===== config.mk =====
export PLATFORM = asap7
export DESIGN_NAME = alu_issue_ctrl
export DESIGN_NICKNAME = d
export VERILOG_FILES = /design/src/rtl/alu_issue_ctrl_pkg.sv /design/src/rtl/alu_regfile.sv /design/src/rtl/alu_issue_ctrl.sv
export SDC_FILE = /design/constraint.sdc
export NUM_CORES = 1
export LEC_CHECK = 0
export BUFFER_PORTS_ARGS = -buffer_cell BUFx2_ASAP7_75t_R
export CAP_MARGIN = 10
export CORE_ASPECT_RATIO = 0.8
export CORE_MARGIN = 1.5
export CORE_UTILIZATION = 57
export CORNER = TC
export DETAILED_ROUTE_END_ITERATION = 10
export PLACE_DENSITY = 0.89
export SYNTH_ARGS = -nofsm -noshare
export SYNTH_HDL_FRONTEND = slang
export SYNTH_SLANG_ARGS = --single-unit

===== constraint.sdc =====
# times in ps, capacitances in fF
create_clock -name clk -period 1261 [get_ports clk]
set_input_delay 252.2 -clock clk [delete_from_list [all_inputs] [get_ports clk]]
set_output_delay 252.2 -clock clk [all_outputs]
set_load 5 [all_outputs]

===== src/rtl/alu_issue_ctrl_pkg.sv =====
// alu_issue_ctrl_pkg: ALU opcodes, instruction fields, FSM states and opcode helpers
package alu_issue_ctrl_pkg;
  localparam int DATA_W = 16;
  localparam int REG_AW = 3;
  localparam int OP_HI = 15;
  localparam int OP_LO = 11;
  localparam int RD_HI = 10;
  localparam int RD_LO = 8;
  localparam int RS_HI = 7;
  localparam int RS_LO = 5;
  localparam int RT_HI = 4;
  localparam int RT_LO = 2;
  localparam int COE_BIT = 1;
  localparam logic [4:0] OP_ADD  = 5'b00000;
  localparam logic [4:0] OP_ADDU = 5'b00001;
  localparam logic [4:0] OP_SUB  = 5'b00010;
  localparam logic [4:0] OP_SUBU = 5'b00011;
  localparam logic [4:0] OP_INC  = 5'b00100;
  localparam logic [4:0] OP_DEC  = 5'b00101;
  localparam logic [4:0] OP_AND  = 5'b01000;
  localparam logic [4:0] OP_OR   = 5'b01001;
  localparam logic [4:0] OP_XOR  = 5'b01010;
  localparam logic [4:0] OP_NOT  = 5'b01100;
  localparam logic [4:0] OP_SLL  = 5'b10000;
  localparam logic [4:0] OP_SRL  = 5'b10001;
  localparam logic [4:0] OP_SLA  = 5'b10010;
  localparam logic [4:0] OP_SRA  = 5'b10011;
  localparam logic [4:0] OP_SLT  = 5'b11000;
  localparam logic [4:0] OP_SLE  = 5'b11001;
  localparam logic [4:0] OP_SGT  = 5'b11010;
  localparam logic [4:0] OP_SGE  = 5'b11011;
  localparam logic [4:0] OP_SEQ  = 5'b11100;
  localparam logic [4:0] OP_SNE  = 5'b11101;
  typedef enum logic [1:0] {ST_IDLE, ST_EXEC, ST_WB, ST_ERR} state_t;
  function automatic logic is_legal_op(input logic [4:0] op);
    return op inside {OP_ADD, OP_ADDU, OP_SUB, OP_SUBU, OP_INC, OP_DEC, OP_AND, OP_OR, OP_XOR,
                      OP_NOT, OP_SLL, OP_SRL, OP_SLA, OP_SRA, OP_SLT, OP_SLE, OP_SGT, OP_SGE,
                      OP_SEQ, OP_SNE};
  endfunction
  function automatic logic is_arith_op(input logic [4:0] op);
    return op[4:3] == 2'b00;
  endfunction
endpackage


===== src/rtl/alu_regfile.sv =====
// alu_regfile: 8x16 register file, two combinational reads, one load/writeback write port
module alu_regfile
  import alu_issue_ctrl_pkg::*;
(
  input  logic              clk,
  input  logic              rst,
  input  state_t            state,
  input  logic              ld_valid,
  input  logic [REG_AW-1:0] ld_addr,
  input  logic [DATA_W-1:0] ld_data,
  input  logic [REG_AW-1:0] wb_addr,
  input  logic [DATA_W-1:0] wb_data,
  input  logic [REG_AW-1:0] ra,
  input  logic [REG_AW-1:0] rb,
  output logic [DATA_W-1:0] rd_a,
  output logic [DATA_W-1:0] rd_b
);
  logic [DATA_W-1:0] regs_q [2**REG_AW];
  logic [DATA_W-1:0] regs_d [2**REG_AW];
  // direct loads land only while idle; ALU results land in writeback
  always_comb begin
    regs_d = regs_q;
    if (state == ST_IDLE && ld_valid) regs_d[ld_addr] = ld_data;
    else if (state == ST_WB) regs_d[wb_addr] = wb_data;
  end
  // storage, cleared asynchronously
  always_ff @(posedge clk or posedge rst)
    if (rst) regs_q <= '{default: '0};
    else regs_q <= regs_d;
  assign rd_a = regs_q[ra];
  assign rd_b = regs_q[rb];
endmodule


===== src/rtl/alu_issue_ctrl.sv =====
// alu_issue_ctrl: issues instructions to a combinational ALU and writes results back
module alu_issue_ctrl
  import alu_issue_ctrl_pkg::*;
(
  input  logic              clk,
  input  logic              rst,
  input  logic              instr_valid,
  output logic              instr_ready,
  input  logic [DATA_W-1:0] instr,
  input  logic              ld_valid,
  output logic              ld_ready,
  input  logic [REG_AW-1:0] ld_addr,
  input  logic [DATA_W-1:0] ld_data,
  output logic [DATA_W-1:0] alu_a,
  output logic [DATA_W-1:0] alu_b,
  output logic [4:0]        alu_code,
  output logic              alu_coe,
  input  logic [DATA_W-1:0] alu_c,
  input  logic              alu_vout,
  input  logic              alu_cout,
  output logic              res_valid,
  output logic [REG_AW-1:0] res_rd,
  output logic [DATA_W-1:0] res_data,
  output logic              vflag,
  output logic              cflag,
  output logic              err_illegal
);
  state_t            state_q, state_d;
  logic [DATA_W-1:0] alu_a_q, alu_a_d, alu_b_q, alu_b_d, res_data_q, res_data_d, rs_val, rt_val;
  logic [4:0]        alu_code_q, alu_code_d, op;
  logic [REG_AW-1:0] rd_q, rd_d, res_rd_q, res_rd_d;
  logic              alu_coe_q, alu_coe_d, vflag_q, vflag_d, cflag_q, cflag_d;
  logic              res_valid_q, res_valid_d, err_q, err_d, accept, unused_rsvd;
  assign op          = instr[OP_HI:OP_LO];
  assign unused_rsvd = instr[0];
  assign instr_ready = state_q == ST_IDLE && !ld_valid;
  assign ld_ready    = state_q == ST_IDLE;
  assign accept      = instr_valid && instr_ready;
  alu_regfile u_rf (
    .clk      (clk),
    .rst      (rst),
    .state    (state_q),
    .ld_valid (ld_valid),
    .ld_addr  (ld_addr),
    .ld_data  (ld_data),
    .wb_addr  (rd_q),
    .wb_data  (alu_c),
    .ra       (instr[RS_HI:RS_LO]),
    .rb       (instr[RT_HI:RT_LO]),
    .rd_a     (rs_val),
    .rd_b     (rt_val)
  );
  // next state, operand latching at acceptance, writeback pulses and flag update
  always_comb begin
    state_d     = state_q;
    alu_a_d     = alu_a_q;
    alu_b_d     = alu_b_q;
    alu_code_d  = alu_code_q;
    alu_coe_d   = alu_coe_q;
    rd_d        = rd_q;
    vflag_d     = vflag_q;
    cflag_d     = cflag_q;
    res_valid_d = state_q == ST_WB;
    err_d       = state_q == ST_ERR;
    res_rd_d    = res_valid_d ? rd_q : res_rd_q;
    res_data_d  = res_valid_d ? alu_c : res_data_q;
    case (state_q)
      ST_IDLE: if (accept) begin
        state_d = is_legal_op(op) ? ST_EXEC : ST_ERR;
        if (is_legal_op(op)) begin
          alu_a_d    = rs_val;
          alu_b_d    = rt_val;
          alu_code_d = op;
          alu_coe_d  = instr[COE_BIT];
          rd_d       = instr[RD_HI:RD_LO];
        end
      end
      ST_EXEC: state_d = ST_WB;
      ST_WB: begin
        state_d = ST_IDLE;
        vflag_d = is_arith_op(alu_code_q) ? alu_vout : vflag_q;
        cflag_d = is_arith_op(alu_code_q) ? alu_cout : cflag_q;
      end
      default: state_d = ST_IDLE;
    endcase
  end
  // control and output registers, cleared asynchronously
  always_ff @(posedge clk or posedge rst)
    if (rst) begin
      state_q     <= ST_IDLE;
      alu_a_q     <= '0;
      alu_b_q     <= '0;
      alu_code_q  <= '0;
      alu_coe_q   <= 1'b1;
      rd_q        <= '0;
      vflag_q     <= 1'b0;
      cflag_q     <= 1'b0;
      res_valid_q <= 1'b0;
      err_q       <= 1'b0;
      res_rd_q    <= '0;
      res_data_q  <= '0;
    end else begin
      state_q     <= state_d;
      alu_a_q     <= alu_a_d;
      alu_b_q     <= alu_b_d;
      alu_code_q  <= alu_code_d;
      alu_coe_q   <= alu_coe_d;
      rd_q        <= rd_d;
      vflag_q     <= vflag_d;
      cflag_q     <= cflag_d;
      res_valid_q <= res_valid_d;
      err_q       <= err_d;
      res_rd_q    <= res_rd_d;
      res_data_q  <= res_data_d;
    end
  assign alu_a       = alu_a_q;
  assign alu_b       = alu_b_q;
  assign alu_code    = alu_code_q;
  assign alu_coe     = alu_coe_q;
  assign res_valid   = res_valid_q;
  assign res_rd      = res_rd_q;
  assign res_data    = res_data_q;
  assign vflag       = vflag_q;
  assign cflag       = cflag_q;
  assign err_illegal = err_q;
endmodule


==> results.md, run 1 <==
- Largest area contributor in the netlist: DFFASRHQNx1
- Switch Pwr: around 300 uW
- Largest net degree at the start of global routing: roughly 110
- Post-synth top cells: 225 x AO22x1, 194 x DFFASRHQNx1, 189 x INVx1
- Clock-pin slew of the registers on the worst-case setup and hold paths: about 18 ps
- Final Hold Vio Count: 0
- Number of I/O pins: 120
- #FFs+latches synth: approximately 190
- DIE HEIGHT: roughly 19 um
- PortBufs: between 100 and 150
- Die width: ~23 um
- Clock Tree Root: BUFx4
- Logic pwr share: 0.375
- Via count of the first global-routing pass: 12,000
- Worst setup EP type: output pin
- Max-Cap Viols: 0
- Yosys top cell area share: 0.424
- Routability congestion estimate: 0.597
- Setup repair bufs after CTS: 0
- F_max: around 1700 MHz
- Async set or reset register ratio after synthesis: 1.00
- Tmin final: ~590 ps
- Congestion Overflow GR: 0
- Unrepaired setup endpoints after global routing: false
- DIE AREA: 419 um^2
- Gr usage total: 0.130
- Leakage power: 116 nW
- Min-Delay Path Class: reg -> reg
- CP max FO: 13
- WHS: around 60 ps
- Net Sw Frac: 0.373
- Total CTS buffers: 17
- DR vias: roughly 14,000
- Peak supply drop: between 1 and 1.5 mV
- Sequential share of power: 0.448
- FF+latch area: approximately 74 um^2
- Netlist cell types: 26
- Int Pwr: approximately 500 uW
- Fillers: between 1,000 and 1,500
- DRT antenna net count: 0
- Starting density of the core: 0.579
- N_diodes: 0
- Iter 0 DRT Violations: 390
- Required @ worst endpoint: a little over 1000 ps
- Hold_buf cts: 0
- Kind of cell adding the most delay to the critical path: buffers and inverters
- Area Overhead vs Synth: 10.7%
- Share of cells above drive strength 1: 0.248
- Worst slew pin tran: between 200 and 300 ps
- Share of the yosys chip area belonging to registers: 0.424
- CP arrival: 338 ps
- Mean post-synth cell area: ~0.14 um^2
- Worst path slowest cell: BUFx2
- CP dominant cell by count: BUFx2
- Multi-input gate area: 84.1 um^2
- # rows: between 50 and 60
- Final TNS setup: 0 ps
- Most common flop cell mapped by yosys: DFFASRHQNx1
- Setup CP Type: in -> out
- Largest cells by area after synthesis: DFFASRHQNx1 42%, AO22x1 17%, AOI211x1 6.5%
- NumNets Final: between 1,000 and 1,500
- Crit path buffers/inverters: 2
- Period utilization: 0.468
- Worst Clk Skew: 7.06 ps
- Core Region: ~300 um^2
- Clock share of power: 0.177
- Detail Placement HPWL: 2830 um
- Most frequent cell after synthesis: AO22x1
- CTS tree: done
- Final wirelength: ~4500 um
- Final setup fails: 0
- Slew Limit Fails: 0
- Crit path cell chain: BUFx2 > NOR2x1 > BUFx2
- Status: finished, final reports clean
- Slew headroom: 0.119
- H-tree level count: 4
- Cells after synthesis: ~1,200
- Yosys warnings: 1
- Clock Tree Buf Depth: 2
- Resized cells post-CTS: 0
- WL/cell: between 2 and 3 um
- Clock Sinks: roughly 190
- DR DRC count: 0
- Pwr Density: between 4000 and 5000 nW/um^2
- Worst stage delay on the critical path: ~34 ps
- Setup crit start kind: primary input
- Iteration count of the initial detailed-routing pass: 4
- Worst-skew pair later-pin latency: slightly above 90 ps
- First-pass GRT wire length: roughly 6800 um
- DR vias/cell: ~8.6
- Cell Area, Synth: 174 um^2
-- flip-flops by register name, summed over array words and instances (netlist names) --
register	flops
state_q	2
err_illegal	1
cflag	1
alu_coe	1
res_valid	1
vflag	1
alu_a	16
res_data	16
alu_b	16
u_rf.regs_q	128
alu_code	5
res_rd	3
rd_q	3
-- layout make-up --
type                            instances  area share
Multi-Input combinational cell        718       0.437
Sequential cell                       194       0.383
Timing Repair Buffer                  125      0.0484
Tie cell                              194      0.0442
Inverter                              190      0.0437
Clock buffer                           21      0.0216
Tap cell                              114      0.0173
Clock inverter                         10     0.00463
-- cell families after synthesis --
family | Yosys count | synth area share
AO/OA/AOI/OAI | 461 | 0.350
flip-flops | 194 | 0.424
AND/OR/NAND/NOR | 257 | 0.134
buffers and inverters | 287 | 0.0919
other | 1 | 0.000252
-- placed cells by master, fill, tap and decap left out, types with 8 or more instances in the layout --
cell type,n
OAI22x1,16
DFFASRHQNx1,194
BUFx2,116
AO22x1,225
AOI211x1,64
INVx1,188
OR4x1,33
NAND2x1,109
BUFx3,8
OR3x1,20
AOI22x1,16
OA21x2,64
BUFx10,19
OA211x2,65
AND4x1,14
TIEHIx1,194
AND2x2,68
OAI21x1,8
-- layer usage --
layer | routed length, um | GRT usage
M4 | 981 | 0.0628
M5 | 157 | 0.0314
M6 | 11 | 0
M7 | 0 | 0
M2 | 1320 | 0.303
M3 | 2060 | 0.243
-- per-stage QoR --
step	instance area [um^2]	power (mW)	std cells	utilization	setup slack (ps)
after floorplan	182	0.599	1393	-	272
after global placement	187	0.650	1535	0.624	651
after global routing	192	0.824	1566	0.640	664
after detailed placement	187	0.658	1535	0.624	648
after CTS	192	0.797	1566	0.640	670
final	192	0.801	1566	0.640	670
-- worst reg2reg max path, stage delays in order, from the launching register on --
cell	delay (ps)
DFFASRHQNx1	133
INVx1	50
OA21x2	85
BUFx3	88
OA21x2	127
OAI22x1	32
-- worst paths after layout --
path | startpoint | endpoint | slack (ps) | depth (start not counted)
worst max-delay path | ld_valid | instr_ready | 670 | 3
min in group asynchronous | rst | alu_b[12]$_DFFE_PP0P_ | 187 | 2
worst min-delay path | u_rf.regs_q[63]$_DFFE_PP0P_ | u_rf.regs_q[63]$_DFFE_PP0P_ | 60 | 1
worst max register to register | state_q[1]$_DFFE_PP0P_ | u_rf.regs_q[59]$_DFFE_PP0P_ | 733 | 5
max in group asynchronous | rst | alu_coe$_DFFE_PP1P_ | 807 | 3
worst min register to register | u_rf.regs_q[63]$_DFFE_PP0P_ | u_rf.regs_q[63]$_DFFE_PP0P_ | 60 | 1
-- power by group through the flow --
stage	Sequential (mW)	Combinational, mW	Clock [mW]
2_1_floorplan	0.353	0.246	0
3_3_place_gp	0.359	0.291	0
3_5_place_dp	0.362	0.296	0
4_1_cts	0.358	0.298	0.141
5_1_grt	0.363	0.314	0.147
6_report	0.359	0.300	0.142
Note: power is estimated with default switching activity, not from simulation.
==> run 2, diff against run 1 <==
ABC_AREA = 1   (was default)
CORE_UTILIZATION = 56   (was 57)
clock period = 520 ps   (was 1261 ps; I/O delays follow)
==> results.md, run 2 <==
- Most common flop cell mapped by yosys: DFFASRHQNx1
- Clock Sinks: 194 (unchanged)
- Routability congestion estimate: 0.604 (+1.2%)
- Min-Delay Path Class: in -> async
- CP dominant cell by count: NAND2x1
- Via count of the first global-routing pass: 15,900 (+33%)
- Net Sw Frac: 0.444 (+0.0714)
- Max FFs per register: 128 (unchanged)
- NumNets Final: 2,253 (+51%)
- Clock-pin slew of the registers on the worst-case setup and hold paths: 14 ps (-4 ps)
- Worst Clk Skew: 7.40 ps (+0.343 ps)
- Worst path slowest cell: DFFASRHQNx1
- Clock Tree Buf Depth: 2 (unchanged)
- Cells after synthesis: 1,973 (+64%)
- Logic pwr share: 0.417 (+0.042)
- Cell Area, Synth: 242 um^2 (+39%)
- CTS tree: done
- Total CTS buffers: 17 (unchanged)
- Pwr Density: 6700 nW/um^2 (+61%)
- CP endpoint: u_rf.regs_q[67]$_DFFE_PP0P_
- Setup CP Type: reg -> reg
- Sequential share of power: 0.321 (-0.127)
- Unrepaired setup endpoints after global routing: false
- Critical R2R Capture: u_rf.regs_q[67]$_DFFE_PP0P_
- Tmin final: between 400 and 500 ps
- DRT antenna net count: 0 (unchanged)
- FF-to-FF setup slack: 112 ps (-621 ps)
- Peak supply drop: 3.48 mV (+140%)
- Final Hold Vio Count: 0 (unchanged)
- Gr usage total: 0.127 (-0.00282)
- Most frequent cell after synthesis: NAND2x1
- DR vias: 17,900 (+33%)
- Reg2Reg Depth: 7 (+2)
- DR vias/cell: 7.65 (-11%)
- Worst slew pin tran: 245 ps (-37.1 ps)
- Resized cells post-CTS: 0 (unchanged)
- Required @ worst endpoint: 592 ps (-417 ps)
- Netlist cell types: 27 (+3.8%)
- CP max FO: 44 (+31)
- Critical R2R Launch: state_q[1]$_DFFE_PP0P_
- Commonest non-fill, non-tap cell in the layout: NAND2x1
- Core Region: 425 um^2 (+42%)
- Crit path cell chain: NAND2x2 > NOR2x2 > BUFx3 > NAND3x1 > NAND2x1 > NAND2x1 > NAND2x1
- DR DRC count: 0 (unchanged)
- CP arrival: 481 ps (+142 ps)
- Status: finished, final reports clean
- N_diodes: 0 (unchanged)
- # rows: 68 (+19%)
- Starting density of the core: 0.568 (-0.0104)
- DIE AREA: 566 um^2 (+35%)
- Fillers: 2,003 (+38%)
- #FFs+latches synth: 194 (unchanged)
- Number of I/O pins: 120 (unchanged)
- F_max: ~2400 MHz
- Worst Setup SP: state_q[1]$_DFFE_PP0P_
- Share of the yosys chip area belonging to registers: 0.304 (-0.119)
- Worst-skew pair later-pin latency: 82 ps (-9 ps)
- Place WS: 95.7 ps (-553 ps)
- Slew Limit Fails: 0 (unchanged)
- Slew headroom: 0.235 (+0.116)
- Iter 0 DRT Violations: 330 (-15%)
- Mean post-synth cell area: 0.122 um^2 (-15%)
- Worst setup EP type: flip-flop
- WL/cell: 2.53 um (-13%)
- Post-route setup slack: 112 ps (-559 ps)
- H-tree level count: 4 (unchanged)
- Biggest register: u_rf.regs_q
- Kind of cell adding the most delay to the critical path: simple AND/OR/NAND/NOR gates
- Iteration count of the initial detailed-routing pass: 4 (unchanged)
- Setup repair bufs after CTS: 0 (unchanged)
- Die width: 26.2 um (+16%)
- Period utilization: 0.785
- CP Depth: 7 (+4)
- Most frequent cells in the layout: 630 x NAND2x1, 223 x INVx1, 198 x OAI21x1
- Int Pwr: 977 uW (+95%)
- Final wirelength: 5920 um (+31%)
- PortBufs: 118 (unchanged)
- Detail Placement HPWL: 4110 um (+45%)
- Clock Tree Root: BUFx8
- Final instance area: 263 um^2 (+37%)
- DIE HEIGHT: 21.6 um (+16%)
- Congestion Overflow GR: 0 (unchanged)
- Area Overhead vs Synth: 8.65%
- Largest cells by area after synthesis: DFFASRHQNx1 30%, NAND2x1 23%, NAND3x1 10%
- Placement Cell Area: 255 um^2 (+36%)
- Setup crit start kind: flip-flop
- Async set or reset register ratio after synthesis: 1.00 (unchanged)
- Yosys top cell area share: 0.304 (-0.119)
- Hold_buf cts: 0 (unchanged)
- Final Core Density: 0.617 (-0.0232)
- Leakage power: 178 nW (+54%)
- Yosys warnings: 1 (unchanged)
- First-pass GRT wire length: 9000 um (+33%)
- Clock share of power: 0.263 (+0.086)
- Final TNS setup: 0 ps (unchanged)
- Max-Cap Viols: 0 (unchanged)
- Largest area contributor in the netlist: DFFASRHQNx1
- Worst stage delay on the critical path: 92 ps (+58 ps)
- Share of cells above drive strength 1: 0.104 (-0.144)
- Post-synth top cells: 630 x NAND2x1, 227 x INVx1, 198 x OAI21x1
- Switch Pwr: 782 uW (+160%)
- Crit path buffers/inverters: 1 (-1)
- Final setup fails: 0 (unchanged)
- Largest net degree at the start of global routing: 67 (-37%)
run 2: cell families (layout without fill, tap and decap cells):
| kind of cell | after synthesis | count (layout) | share of synthesized area |
|---|---|---|---|
| and+or+nand+nor | 975 | 975 | 0.406 |
| DFF | 194 | 194 | 0.304 |
| buffers and inverters | 398 | 441 | 0.0982 |
| other | 1 | 194 | 0.000181 |
| AOI/OAI and AO/OA | 405 | 405 | 0.191 |
run 2: power groups by stage:
| stage | clock, mW | combinational (mW) | sequential (mW) |
|---|---|---|---|
| after floorplan | 0 | 0.629 | 0.547 |
| after global placement | 0 | 0.714 | 0.567 |
| after global routing | 0.476 | 0.764 | 0.569 |
| final | 0.462 | 0.733 | 0.564 |
| after CTS | 0.461 | 0.729 | 0.563 |
| after detailed placement | 0 | 0.726 | 0.570 |
run 2: routing by layer:
metal / track usage / vias to the layer above / wire, um / part of all wire
M4: 0.0521 / 136 / 1100 / 0.18
M5: 0.0234 / 5 / 156 / 0.026
M2: 0.300 / 9684 / 1900 / 0.32
M1: - / 6401 / - / -
M6: 0 / 0 / 3 / 0.00051
M3: 0.245 / 1718 / 2770 / 0.47
M7: 0 / - / 0 / 0
run 2: how the worst min path moves through the flow:
stage               slack [ps]                            to              startpoint
global placement            65         alu_b[10]$_DFFE_PP0P_   alu_b[10]$_DFFE_PP0P_
global route                35  u_rf.regs_q[120]$_DFFE_PP0P_                     rst
CTS                         36           rd_q[0]$_DFFE_PP0P_                instr[8]
finish                      36  u_rf.regs_q[120]$_DFFE_PP0P_                     rst
detailed placement          66          alu_a[9]$_DFFE_PP0P_    alu_a[9]$_DFFE_PP0P_
floorplan                   73         err_illegal$_DFF_PP0_  state_q[0]$_DFFE_PP0P_
run 2: metrics by stage:
stage          hold WS [ps]  std cells  power (mW)
4_1_cts                36.5       2345        1.75
5_1_grt                35.3       2345        1.81
3_3_place_gp           65.4       2312        1.28
3_5_place_dp           65.6       2313        1.30
6_report               36.4       2345        1.76
2_1_floorplan          73.2       2166        1.18
run 2: final cells by class:
type	instances	area [um^2]	share of cell area
multi-input cells	1380	144	0.550
inverters	235	10.6	0.0405
clock buffers	27	6.87	0.0262
clock inverters	5	0.437	0.00167
flip-flops and latches	194	73.5	0.280
repair buffers	174	14.3	0.0543
tie cells	194	8.49	0.0323
well taps	136	3.97	0.0151
run 2: worst reg2reg max path, stage by stage (launching register included):
cell	delay [ps]
DFFASRHQNx1	92
NAND2x2	38
NOR2x2	42
BUFx3	81
NAND3x1	96
NAND2x1	17
NAND2x1	19
NAND2x1	14
==> run 3, diff against run 2 <==
ABC_AREA = 0   (was 1)
CORE_UTILIZATION = 57   (was 56)
clock period = 423 ps   (was 520 ps; I/O delays follow)
==> results.md, run 3 (synthesis results as in run 1) <==
- Status: finished, final reports clean
- Routability congestion estimate: 0.596 (-1.3%)
- Post-route setup slack: 32.5 ps (-79.1 ps)
- Iteration count of the initial detailed-routing pass: 4 (unchanged)
- H-tree level count: 4 (unchanged)
- Most frequent cells in the layout: 225 x AO22x1, 194 x DFFASRHQNx1, 194 x TIEHIx1
- Critical R2R Launch: state_q[0]$_DFFE_PP0P_
- Int Pwr: 1.50 mW (+53%)
- Iter 0 DRT Violations: 361 (+9.4%)
- Critical R2R Capture: u_rf.regs_q[16]$_DFFE_PP0P_
- DIE HEIGHT: 18.6 um (-14%)
- Gr usage total: 0.130 (+0.00353)
- Die width: 22.5 um (-14%)
- DRT antenna net count: 0 (unchanged)
- Setup CP Type: reg -> reg
- Share of cells above drive strength 1: 0.262 (+0.158)
- Clock Sinks: 194 (unchanged)
- DR vias/cell: 8.52 (+11%)
- Leakage power: 120 nW (-32%)
- DIE AREA: 419 um^2 (-26%)
- DR vias: 13,600 (-24%)
- Non-Filler Instances: 1,594 (-32%)
- Dpl cells: 1,564 (-32%)
- CTS tree: done
- Unrepaired setup endpoints after global routing: false
- DR DRC count: 0 (unchanged)
- Starting density of the core: 0.579 (+0.0104)
- Final Hold Vio Count: 0 (unchanged)
- Multi-input gate area: 84.1 um^2 (-42%)
- Setup crit start kind: flip-flop
- Period utilization: 0.923 (+0.138)
- Peak supply drop: 4.12 mV (+18%)
- Resized cells post-CTS: 0 (unchanged)
- Fillers: 1,453 (-27%)
- Required @ worst endpoint: 504 ps (-88 ps)
- Clock-pin slew of the registers on the worst-case setup and hold paths: 20 ps (+5 ps)
- Slew Limit Fails: 0 (unchanged)
- Number of I/O pins: 120 (unchanged)
- Biggest register: u_rf.regs_q
- Via count of the first global-routing pass: 11,900 (-25%)
- Max-Cap Viols: 0 (unchanged)
- Clock Tree Buf Depth: 2 (unchanged)
- Worst setup EP type: flip-flop
- M2 usage: 0.307 (+0.00716)
- Global-route M4 utilization: 0.0707 (+0.0186)
- Tmin final: 391 ps (-17.9 ps)
- Final TNS setup: 0 ps (unchanged)
- Worst slew pin tran: 227 ps (-17.6 ps)
- M3 GRT Util: 0.240 (-0.00493)
- Slew headroom: 0.290 (+0.0552)
- Largest net degree at the start of global routing: 97 (+45%)
- Sequential share of power: 0.448 (+0.127)
- PortBufs: 118 (unchanged)
- # rows: 57 (-16%)
- Switch Pwr: 885 uW (+13%)
- Net Sw Frac: 0.371 (-0.0733)
- Reg2Reg Depth: 6 (-1)
- Commonest non-fill, non-tap cell in the layout: AO22x1
- Final instance area: 195 um^2 (-26%)
- CP max FO: 16 (-64%)
- Detail Placement HPWL: 3020 um (-27%)
- Congestion Overflow GR: 0 (unchanged)
- Worst-skew pair later-pin latency: 90 ps (+8 ps)
- Placement Cell Area: 190 um^2 (-26%)
- N_diodes: 0 (unchanged)
- Logic pwr share: 0.380 (-0.037)
- CP arrival: 471 ps (-9 ps)
- Area Overhead vs Synth: 12.3%
- Hold_buf cts: 0 (unchanged)
- First-pass GRT wire length: 6730 um (-25%)
- Core Region: 300 um^2 (-29%)
- Clock Tree Root: BUFx4
- Max FFs per register: 128 (unchanged)
- FF+latch area: 73.5 um^2 (unchanged)
- Pwr Density: 12,200 nW/um^2 (+83%)
- Final wirelength: 4580 um (-23%)
- Clock share of power: 0.171 (-0.092)
- Worst Clk Skew: 6.52 ps (-0.879 ps)
- WL/cell: 2.87 um (+14%)
- WHS: 2.75 ps (-33.6 ps)
- FF-to-FF setup slack: 32 ps (-79 ps)
- Setup repair bufs after CTS: 0 (unchanged)
- F_max: 2560 MHz (+4.6%)
- NumNets Final: 1,526 (-32%)
- Total CTS buffers: 17 (unchanged)
- Grt peak-use layer: M2
- Place WS: 63.0 ps (-32.7 ps)
- Final setup fails: 0 (unchanged)
- Min-Delay Path Class: in -> async
## run 3: cell types whose count changed in the layout (fill, tap and decap cells not counted), moves of 67 or more
cell / change
AO22x1: +225
OAI21x1: -190
AOI21x1: -137
NAND3x1: -154
NAND2x1: -521
AND2x2: +67
NOR2x1: -131
## run 3: through the flow
| stage | util | power (mW) |
|---|---|---|
| after floorplan | - | 1.78 |
| after detailed placement | 0.634 | 1.97 |
| final | 0.650 | 2.38 |
| after global placement | 0.634 | 1.95 |
| after CTS | 0.650 | 2.37 |
| after global routing | 0.650 | 2.45 |
## run 3: layout make-up
cell class	count	share of cell area
multi-input cells	718	0.431
flip-flops and latches	194	0.377
repair buffers	154	0.0631
tie cells	194	0.0435
inverters	190	0.0432
clock buffers	23	0.0215
well taps	114	0.0171
clock inverters	7	0.00307
## run 3: per-layer routing
layer  vias to the layer above  routed length (um)
M4                         152                1100
M5                           2                 126
M1                        4631                   -
M2                        7229                1330
M3                        1562                2030
M7                           -                   0
M6                           0                   0
## run 3: power groups by stage
stage	combinational, mW	clock [mW]	sequential (mW)
finish	0.906	0.408	1.07
global route	0.943	0.422	1.08
CTS	0.898	0.407	1.07
detailed placement	0.892	0	1.08
global placement	0.880	0	1.07
floorplan	0.732	0	1.05
## run 3: critical path: stages (launching register included)
cell,delay (ps)
DFFASRHQNx1,92
NAND2x2,39
INVx4,13
NAND2x2,20
AND4x1,83
OAI21x1,74
AO22x1,51
## run 3: how the worst max path moves through the flow
stage,start,to,cells after the start
after floorplan,rst,alu_coe$_DFFE_PP1P_,1
after global placement,state_q[0]$_DFFE_PP0P_,u_rf.regs_q[16]$_DFFE_PP0P_,6
after detailed placement,state_q[0]$_DFFE_PP0P_,u_rf.regs_q[16]$_DFFE_PP0P_,6
after CTS,state_q[0]$_DFFE_PP0P_,u_rf.regs_q[16]$_DFFE_PP0P_,6
after global routing,state_q[0]$_DFFE_PP0P_,u_rf.regs_q[16]$_DFFE_PP0P_,6
final,state_q[0]$_DFFE_PP0P_,u_rf.regs_q[16]$_DFFE_PP0P_,6
